<file path="src/rtl/fifo_ctrl.sv">
// FIFO pointer/occupancy controller driving an external storage array that
// has a combinational read port. It adds no bypass paths in either direction.
module fifo_ctrl #(
  parameter int bW = 32,
  parameter int eC = 16,
  parameter int aW = $clog2(eC)
) (
  input  logic          clk,
  input  logic          rst_n,
  input  logic          in_valid,
  output logic          in_ready,
  input  logic [bW-1:0] in_data,
  output logic          out_valid,
  input  logic          out_ready,
  output logic [bW-1:0] out_data,
  output logic [aW-1:0] writeAddr,
  output logic [bW-1:0] writeData,
  output logic          writeEn,
  output logic [aW-1:0] readAddr,
  input  logic [bW-1:0] readData,
  output logic [aW:0]   level,
  output logic          full,
  output logic          empty
);

  localparam logic [aW-1:0] PTR_LAST = aW'(eC - 1);
  localparam logic [aW:0]   CNT_FULL = (aW + 1)'(eC);

  logic [aW-1:0] wr_ptr_q, wr_ptr_d;
  logic [aW-1:0] rd_ptr_q, rd_ptr_d;
  logic [aW:0]   count_q,  count_d;
  logic          push_s;
  logic          pop_s;

  // Status flags and handshakes come from count alone, so neither ready nor valid loops back through the other side.
  always_comb begin
    full      = (count_q == CNT_FULL);
    empty     = (count_q == '0);
    level     = count_q;
    in_ready  = !full;
    out_valid = !empty;
    push_s    = in_valid && in_ready;
    pop_s     = out_valid && out_ready;
    writeEn   = push_s && rst_n;
    writeAddr = wr_ptr_q;
    writeData = in_data;
    readAddr  = rd_ptr_q;
    out_data  = readData;
  end

  // Next-state computation. The pointers wrap explicitly because eC need not be a power of two.
  always_comb begin
    wr_ptr_d = wr_ptr_q;
    rd_ptr_d = rd_ptr_q;
    count_d  = count_q;
    if (push_s) begin
      wr_ptr_d = (wr_ptr_q == PTR_LAST) ? '0 : wr_ptr_q + aW'(1);
    end else begin
      wr_ptr_d = wr_ptr_q;
    end
    if (pop_s) begin
      rd_ptr_d = (rd_ptr_q == PTR_LAST) ? '0 : rd_ptr_q + aW'(1);
    end else begin
      rd_ptr_d = rd_ptr_q;
    end
    case ({push_s, pop_s})
      2'b10:   count_d = count_q + (aW + 1)'(1);
      2'b01:   count_d = count_q - (aW + 1)'(1);
      default: count_d = count_q;
    endcase
  end

  // State registers. Reset empties the queue; whatever is left in storage is stale.
  always_ff @(posedge clk) begin
    if (!rst_n) begin
      wr_ptr_q <= '0;
      rd_ptr_q <= '0;
      count_q  <= '0;
    end else begin
      wr_ptr_q <= wr_ptr_d;
      rd_ptr_q <= rd_ptr_d;
      count_q  <= count_d;
    end
  end

endmodule

</file>
<file path="config.mk">
export PLATFORM = asap7
export DESIGN_NAME = fifo_ctrl
export DESIGN_NICKNAME = d
export VERILOG_FILES = /design/src/rtl/fifo_ctrl.sv
export SDC_FILE = /design/constraint.sdc
export NUM_CORES = 1
export LEC_CHECK = 0
export ABC_CLOCK_PERIOD_IN_PS = 340
export BUFFER_PORTS_ARGS = -buffer_cell BUFx3_ASAP7_75t_R
export CORE_MARGIN = 1.2
export CORE_UTILIZATION = 32
export CORNER = TC
export CTS_BUF_LIST = BUFx2_ASAP7_75t_R BUFx4_ASAP7_75t_R BUFx8_ASAP7_75t_R
export DETAILED_ROUTE_END_ITERATION = 10
export PLACE_DENSITY = 0.9
export SYNTH_ARGS = -nofsm -noshare
export SYNTH_HDL_FRONTEND = slang
export SYNTH_SLANG_ARGS = --single-unit
</file>
<file path="constraint.sdc">
# times in ps, capacitances in fF
create_clock -name clk -period 340 [get_ports clk]
set_input_delay 68 -clock clk [delete_from_list [all_inputs] [get_ports clk]]
set_output_delay 68 -clock clk [all_outputs]
set_load 1 [all_outputs]
</file>
==> metrics, run 1 <==
pre-CTS setup slack=3.89 ps; Starting Density=about a third; Syn Std Cell Area=between 15 and 20 µm²; Via density=5.46; Tightest Pin Transition=between 50 and 60 ps; worst-path fanout max=5; RePlAce Congestion=about 0.48; final net count=190; final worst path period share=96.3%; clk root buf=BUFx2; register clock-pin slew on the reported worst setup and hold paths=25 ps; DIE AREA=approximately 90 µm²; slowest stage cell, crit path=DFFHQNx1; first-pass GRT wire length=388 µm; H-tree Lvls=1; max incr delay on CP=between 70 and 80 ps; WP data arrival=360 ps; M4 Routed Length=29 µm; clock buffer depth=2; hold crit path type=in -> reg; Static Leakage=13.6 nW; Die Width=9.39 µm; initial drt markers=22; Hold Path Stages=2; Worst Setup Start Kind=register; warnings from Yosys=1; RSZ-0062 raised after global routing=no; cell count after synthesis=152; CTS sink cnt=13; syn_nets=222; CP Data Required Time=373 ps; worst r2r src=level[2]; post-placement cell area=14.6 µm²; endpoints failing setup=0; drt drc=0; Max Transition Viols Final=0; CTS Buf Count=3; mean post-synth cell area=just over 0.1 µm²; Yosys cell types=29; area grow syn2layout=-3.36%; Placement Rows=25; Util after Layout=about a third; Final ANT Viol Nets=0; WHS Endpoint=readAddr[0]; proportion of synthesized flip-flops having asynchronous set or reset=0%; crit path kind=reg -> reg; WL M2=between 80 and 90 µm; die height=9.39 µm; vias in the first global route=892; Worst Hold Launch=rst_n; grt ovf=0; status=complete, no violations; worst reg2reg path endpoint=level[3]; min cycle time layout=327 ps; wire length on M3=between 100 and 150 µm; Core Area=46.7 µm²; cell area after layout=about 15 µm²; Worst R2R Path Depth=9; clock latency on the worst-skew pair=between 40 and 50 ps; pwr/cell area=between 15000 and 20000 nW/µm²; via count=between 900 and 1000; DRT Wirelength=250 µm; TNS Setup=0 ps; max_slew headroom=82.2%; final setup margin=between 10 and 15 ps; CP delay by family, top=simple AND/OR/NAND/NOR gates; Compound-Gate Fraction of Synth Area=approximately 8.6%; Port Buffer Count=21; Ant. Diodes=0; # IOs=150; largest family of logic cells by synthesized area=buffers and inverters; register area share after synthesis=24.3%; CP endpoint kind=register; Yosys reg bits=13; dpl hpwl=a little over 200 µm; Total Routing Usage GR=3.46%; XOR/XNOR Fraction of Synth Area=4.29%; CP Cell Sequence=AND5x2, INVx3, AND2x4, FAx1, INVx1, FAx1, AND3x1, OA21x2, OA21x2; Synth Flop Type=DFFHQNx1; Filler Cells Inserted=221; share of cells above drive strength 1=44.5%; Adder-Cell Fraction of Synth Area=roughly 2.6%; R2R setup slack=13 ps; drt wl/cell=1.48 µm; Max-Cap Viols=0; clk_skew=2.97 ps; fmax=3.05 GHz; drt pass-1 iters=2; largest net degree at the start of global routing=16; Buf/Inv on CP=2; peak supply drop=2260 µV; post-synthesis simple-gate area fraction=23.9%; final hold viol count=0; CTS tree=built
==> sequential cells by signal, summed over array words and instances, names as in the netlist <==
signal and count:
writeAddr 4, readAddr 4, level 5
==> Yosys cell counts (2+ instances only) <==
| library cell | count | share of area [%] |
|---|---|---|
| XNOR2x1 | 2 | 2.2 |
| OA211x2 | 2 | 1.5 |
| AND2x2 | 5 | 2.8 |
| NAND2x1 | 8 | 4.5 |
| AO21x1 | 3 | 1.7 |
| BUFx2 | 65 | 30 |
| OA21x2 | 3 | 2.0 |
| OR3x1 | 4 | 2.2 |
| DFFHQNx1 | 13 | 24 |
| AND3x1 | 9 | 5.0 |
| INVx1 | 17 | 4.8 |
| XNOR2x2 | 2 | 2.1 |
| FAx1 | 2 | 2.6 |
| OR2x2 | 2 | 1.1 |
==> worst reg2reg max path, stage delays in order, from the launching register on <==
cell and delay, ps:
DFFHQNx1 70, AND5x2 50, INVx3 9, AND2x4 22, FAx1 32, INVx1 21
FAx1 33, AND3x1 36, OA21x2 25, OA21x2 20
==> report_power, final <==
| part | switching (mW) | leakage, nW | internal (mW) | total [mW] |
|---|---|---|---|---|
| Clock | 0.0147 | 0.273 | 0.0120 | 0.0266 |
| Combinational | 0.0727 | 10.4 | 0.0871 | 0.160 |
| Sequential | 0.0113 | 2.90 | 0.0646 | 0.0759 |
==> worst max-delay path by stage <==
stage | startpoint | cells after the start | endpoint
after floorplan | level[3] | 10 | level[3]
after global placement | level[3] | 9 | level[3]
after detailed placement | level[3] | 9 | level[3]
after CTS | level[3] | 9 | level[3]
after global routing | level[3] | 9 | level[3]
final | level[2] | 9 | level[3]
==> layout by cell type, fill, tap and decap left out <==
master	count
AND2x2	4
AND2x4	2
AND3x1	9
AND4x1	1
AND4x2	1
AND5x2	1
AO21x1	3
AO21x2	1
AOI211x1	1
AOI22x1	1
BUFx2	4
BUFx3	29
DFFHQNx1	13
FAx1	2
INVx1	17
INVx3	1
NAND2x1	8
NAND3x1	1
NOR2x1	1
NOR3x1	1
OA211x2	2
OA21x2	3
OAI21x1	1
OR2x2	2
OR3x1	4
OR4x1	1
OR4x2	1
XNOR2x1	2
XNOR2x2	2
==> timing repair <==
action,CTS,global route
hold buffers,0,0
setup buffers,0,2
gates resized for setup,0,0
hold endpoints to repair,0,0
endpoints found under the setup margin,0,2
==> cell type report <==
type                    count  area [µm²]  share of cell area [%]
flip-flops and latches     13        3.79                    25.1
multi-input cells          55        6.21                    41.1
well taps                  50        1.46                    9.65
clock buffers               4       0.292                    1.93
repair buffers             29        2.54                    16.8
inverters                  18       0.816                    5.41
==> metal layers <==
| layer | global-route usage, % | part of all wire [%] |
|---|---|---|
| M2 | 5.90 | 34 |
| M3 | 6.47 | 44 |
| M4 | 1.62 | 12 |
| M5 | 2.60 | 9.2 |
| M6 | 0.895 | 0.80 |
| M7 | 0 | 0 |
==> cell families (layout without fill, tap and decap cells) <==
kind of cell	count (synthesis)	count (layout)
buffers and inverters	84	51
AND/OR/NAND/NOR	37	37
flip-flops	13	13
AO/OA/AOI/OAI	12	12
XOR/XNOR	4	4
adder cells (fa/ha/maj)	2	2
==> metrics by stage <==
stage | cells | hold slack, ps | power (mW)
CTS | 167 | 53.7 | 0.261
global route | 169 | 53.9 | 0.274
global placement | 163 | 68.9 | 0.234
detailed placement | 163 | 69.8 | 0.235
floorplan | 152 | 66.5 | 0.197
finish | 169 | 55.1 | 0.262
(Power assumes the default switching activity.)
==> run 2, diff against run 1 <==
- ABC_CLOCK_PERIOD_IN_PS: 340 -> 310
- CORE_UTILIZATION: 32 -> 36
- PLACE_DENSITY: 0.9 -> 0.95
- clock period: 340 -> 310 ps (I/O delays scaled with it)
==> metrics, run 2 (synthesis results as in run 1) <==
status=complete, but fails checks; failing checks=setup timing; Power Total=0.297 mW; Max-Cap Viols=0; final setup margin=-4.91 ps; Filler Cells Inserted=191; Via density=~6; endpoints failing setup=1; Static Leakage=14.5 nW; register clock-pin slew on the reported worst setup and hold paths=25 ps; slowest stage cell, crit path=DFFHQNx1; largest net degree at the start of global routing=16; fmax=roughly 3.2 GHz; Worst Setup Start Kind=register; # IOs=150; Final ANT Viol Nets=0; Placement Rows=23; share of cells above drive strength 1=47.2%; hold crit path type=in -> reg; Ant. Diodes=0; Starting Density=between 30% and 40%; clk root buf=BUFx2; Total Routing Usage GR=3.65%; Placed Instances=164; area grow syn2layout=-0.748%; max reg flops=5; clk_skew=3.24 ps; CTS resizes=0; CP endpoint kind=register; final hold viol count=0; max incr delay on CP=68 ps; RePlAce Congestion=0.473; die height=between 8 and 9 µm; worst-path fanout max=4; drt wl/cell=approximately 1.4 µm; Max Transition Viols Final=0; dpl hpwl=189 µm; final worst path period share=102%; most frequent cells in the layout=BUFx3, INVx1, DFFHQNx1, AND3x1, NAND2x1; Die Width=~9 µm; grt ovf=0; RSZ-0062 raised after global routing=yes; pwr/cell area=around 19000 nW/µm²; max_slew headroom=84.1%; peak supply drop=between 3000 and 4000 µV; clock buffer depth=2; commonest non-fill, non-tap cell in the layout=BUFx3; first-pass GRT wire length=382 µm; CP Cell Sequence=AND4x2, OA21x2, AND2x4, FAx1, BUFx3, OR4x2, AO21x1, AND4x1, AO21x2; Tightest Pin Transition=51.0 ps; final net count=196; initial drt markers=34; via count=about 1000; CTS sink cnt=13; fin cells=171; min cycle time layout=between 300 and 400 ps; CP delay by family, top=simple AND/OR/NAND/NOR gates; Buf/Inv on CP=1; H-tree Lvls=1; Core Area=40.6 µm²; crit path kind=reg -> reg; TNS Setup=-4.91 ps; Port Buffer Count=21; drt pass-1 iters=2; vias in the first global route=924; CTS tree=built; clock latency on the worst-skew pair=approximately 42 ps; WP data arrival=roughly 350 ps; DRT Wirelength=233 µm; DIE AREA=80.8 µm²; drt drc=0; CTS Buf Count=3; CP Data Required Time=348 ps
run 2: path summary, 6_finish.rpt:
kind / end / cells after the start / slack [ps] / from
max: level[4] / 9 / -5 / level[3]
max reg2reg: level[4] / 9 / -5 / level[3]
min reg2reg: writeAddr[2] / 2 / 70 / writeAddr[2]
min: level[3] / 2 / 49 / rst_n
run 2: what timing repair did:
item,CTS,global route
hold buffers,0,0
pin swaps,6,1
setup endpoints to repair,2,2
setup buffers,3,0
run 2: through the flow:
| step | utilization, % | hold WS (ps) | setup slack (ps) | cell area (µm²) |
|---|---|---|---|---|
| 2_1_floorplan | - | 66.5 | -24.6 | 15.7 |
| 3_3_place_gp | 36.9 | 68.6 | -5.38 | 15.0 |
| 3_5_place_dp | 36.9 | 70.0 | -15.5 | 15.0 |
| 4_1_cts | 38.2 | 47.7 | -3.44 | 15.5 |
| 5_1_grt | 38.2 | 48.3 | -10.4 | 15.5 |
| 6_report | 38.2 | 48.9 | -4.91 | 15.5 |
run 2: worst reg2reg max path, stage by stage, from the launching register on:
cell and delay [ps]:
DFFHQNx1 68, AND4x2 42, OA21x2 26, AND2x4 20, FAx1 20, BUFx3 26
OR4x2 39, AO21x1 27, AND4x1 20, AO21x2 24
run 2: routing by layer:
metal | up-vias | routed length (µm) | global-route usage (%)
M5 | 32 | 25 | 2.88
M7 | - | 0 | 0
M4 | 82 | 28 | 1.46
M3 | 81 | 96 | 6.41
M2 | 458 | 78 | 6.52
M6 | 0 | 4 | 1.46
M1 | 352 | - | -
run 2: report_power, final:
part / total (mW) / switching, mW / internal, mW
clock: 0.0290 / 0.0159 / 0.0131
combinational: 0.186 / 0.0824 / 0.104
sequential: 0.0816 / 0.0107 / 0.0708
total: 0.297 / 0.109 / 0.188
run 2: cell type report:
type | instances | area (µm²) | share of cell area (%)
Multi-Input combinational cell | 55 | 6.21 | 40.0
Timing Repair Buffer | 35 | 3.06 | 19.7
Tap cell | 46 | 1.34 | 8.65
Inverter | 18 | 0.816 | 5.26
Clock buffer | 4 | 0.292 | 1.88
Sequential cell | 13 | 3.79 | 24.4
==> run 3, diff against run 2 <==
- ABC_AREA: default -> 1
- CORE_UTILIZATION: 36 -> 37
==> metrics, run 3 <==
fmax=3.19 GHz; Syn Std Cell Area=roughly 17 µm²; DIE AREA=between 80 and 90 µm²; Hold Path Stages=3; clk root buf=BUFx2; pwr/cell area=17600 nW/µm²; Buf/Inv on CP=2; synth cell count leaders=BUFx2, INVx1, DFFHQNx1, NOR2x1; via count=1017; Psw=0.116 mW; final worst path period share=101%; CP Data Required Time=344 ps; CTS Buf Count=3; Placement Rows=24; R2R setup slack=-3 ps; Yosys cell types=21; grt ovf=0; internal power=0.174 mW; CP delay by family, top=simple AND/OR/NAND/NOR gates; worst-path fanout max=3; cell area after layout=16.5 µm²; post-placement cell area=15.8 µm²; crit path kind=reg -> reg; Max Transition Viols Final=0; Worst Setup Start Kind=register; commonest non-fill, non-tap cell in the layout=BUFx3; WHS Endpoint=writeAddr[2]; Worst R2R Path Depth=12; DRT Wirelength=244 µm; vias in the first global route=921; final net count=about 210; drt pass-1 iters=2; Seq pwr share=27.5%; proportion of synthesized flip-flops having asynchronous set or reset=0%; cell count after synthesis=163; Total Routing Usage GR=3.83%; H-tree Lvls=1; CTS sink cnt=13; register area share after synthesis=22.8%; Synth Flop Type=DFFHQNx1; clk_skew=just over 3 ps; Port Buffer Count=21; Post-CTS Hold Buffers=0; Synth top area share=28.1%; warnings from Yosys=1; die height=9.10 µm; Clock Power Share=between 10% and 20%; status=complete, but fails checks; WP data arrival=347 ps; min cycle time layout=313 ps; Area contributors post-synth=BUFx2, DFFHQNx1, NOR2x1; Gate power share=62.2%; Power Total=roughly 0.29 mW; endpoints failing setup=1; register clock-pin slew on the reported worst setup and hold paths=25 ps; Die Width=approximately 9 µm; mean post-synth cell area=0.102 µm²; TNS Setup=-3.47 ps; worst r2r src=level[3]; most frequent cells in the layout=BUFx3, INVx1, DFFHQNx1, NOR2x1; initial drt markers=41; Worst Hold Launch=rst_n; hold crit path type=in -> reg; max incr delay on CP=66 ps; CP endpoint kind=register; sw frac=39.9%; Yosys reg bits=13; Core Area=roughly 43 µm²; Starting Density=38.6%; top-count cell post-synth=BUFx2; Final ANT Viol Nets=0; # IOs=150; largest net degree at the start of global routing=9; Max-Cap Viols=0; max reg flops=5; clock latency on the worst-skew pair=43 ps; final hold viol count=0; dpl hpwl=196 µm; Static Leakage=approximately 15 nW; RSZ-0062 raised after global routing=yes; share of cells above drive strength 1=45.2%; drt drc=0; Via density=around 5.6; final setup margin=-3.47 ps; CTS tree=built; RePlAce Congestion=0.499; failing checks=setup timing; CP Cell Sequence=NAND2x1, NOR2x1, AOI21x1, NAND2x1, INVx2, FAx1, INVx1, FAx1, AND2x2, OAI21x1, AND2x2, NOR2x2; max_slew headroom=82.3%; first-pass GRT wire length=391 µm; peak supply drop=2560 µV; slowest stage cell, crit path=DFFHQNx1; Tightest Pin Transition=between 50 and 60 ps; worst reg2reg path endpoint=level[3]; clock buffer depth=2; drt wl/cell=~1.3 µm; leading area contributor after synthesis=BUFx2; Ant. Diodes=0; Filler Cells Inserted=211; syn_nets=233; area grow syn2layout=-0.791%
[run 3: cell count changes after synthesis, moves of 3 or more]
cell     before  now
NOR2x1        1   13
AO21x1        3    6
NOR2x2        0    3
XOR2x2        0    3
AND3x1        9    2
OAI21x1       1    6
AOI21x1       0    6
[run 3: metrics by stage]
| step | hold slack (ps) | util (%) | cells | setup slack, ps |
|---|---|---|---|---|
| final | 42.7 | 38.2 | 183 | -3.47 |
| after global routing | 42.4 | 38.2 | 183 | -19.2 |
| after CTS | 42.7 | 37.5 | 180 | -1.13 |
| after detailed placement | 62.7 | 36.6 | 175 | -5.64 |
| after global placement | 63.1 | 36.6 | 175 | -0.617 |
| after floorplan | 60.6 | - | 163 | -44.5 |
[run 3: layout make-up]
type	instances	area, µm²	area share [%]
repair buffers	33	2.89	17.5
inverters	20	0.919	5.58
well taps	48	1.40	8.50
multi-input cells	65	7.17	43.6
flip-flops and latches	13	3.79	23.0
clock buffers	4	0.292	1.77
[run 3: metal layers]
| metal | GRT usage (%) | wire [µm] | vias up |
|---|---|---|---|
| M2 | 6.86 | 71 | 453 |
| M4 | 1.17 | 33 | 100 |
| M7 | 0 | 0 | - |
| M5 | 3.19 | 28 | 24 |
| M6 | 0.990 | 3 | 0 |
| M3 | 7.09 | 107 | 68 |
| M1 | - | - | 372 |
[run 3: how the worst max path moves through the flow]
stage / startpoint / cells after the start / slack [ps] / to
finish: level[3] / 12 / -3 / level[3]
global placement: level[3] / 12 / -0.6 / level[3]
floorplan: level[3] / 12 / -44 / level[3]
CTS: level[3] / 12 / -1 / level[3]
detailed placement: level[3] / 12 / -6 / level[3]
global route: level[3] / 12 / -19 / level[3]
[run 3: worst min-delay path, cell delays in order]
cell     delay, ps
BUFx3           21
OAI21x1         10
AOI21x1          8
[run 3: cell families (layout without fill, tap and decap cells)]
group	after synthesis	in the layout	synth area share, %
DFF	13	13	22.8
xor gates and xnor gates	3	3	2.90
adders and majority gates	2	2	2.46
buffers and inverters	85	57	34.3
AOI/OAI and AO/OA	22	22	14.1
and+or+nand+nor	38	38	23.5
[run 3: power by group through the flow]
stage / registers (mW) / clock network (mW) / logic, mW
6_report: 0.0797 / 0.0299 / 0.181
5_1_grt: 0.0808 / 0.0318 / 0.191
4_1_cts: 0.0798 / 0.0299 / 0.169
3_5_place_dp: 0.0821 / 0 / 0.166
3_3_place_gp: 0.0818 / 0 / 0.164
2_1_floorplan: 0.0819 / 0 / 0.126
[run 3: repair_timing]
item | CTS | global route
resized for setup | 0 | 1
endpoints found under the setup margin | 2 | 3
pin swaps | 1 | 3
setup buffers | 1 | 3
hold endpoints to repair | 0 | 0
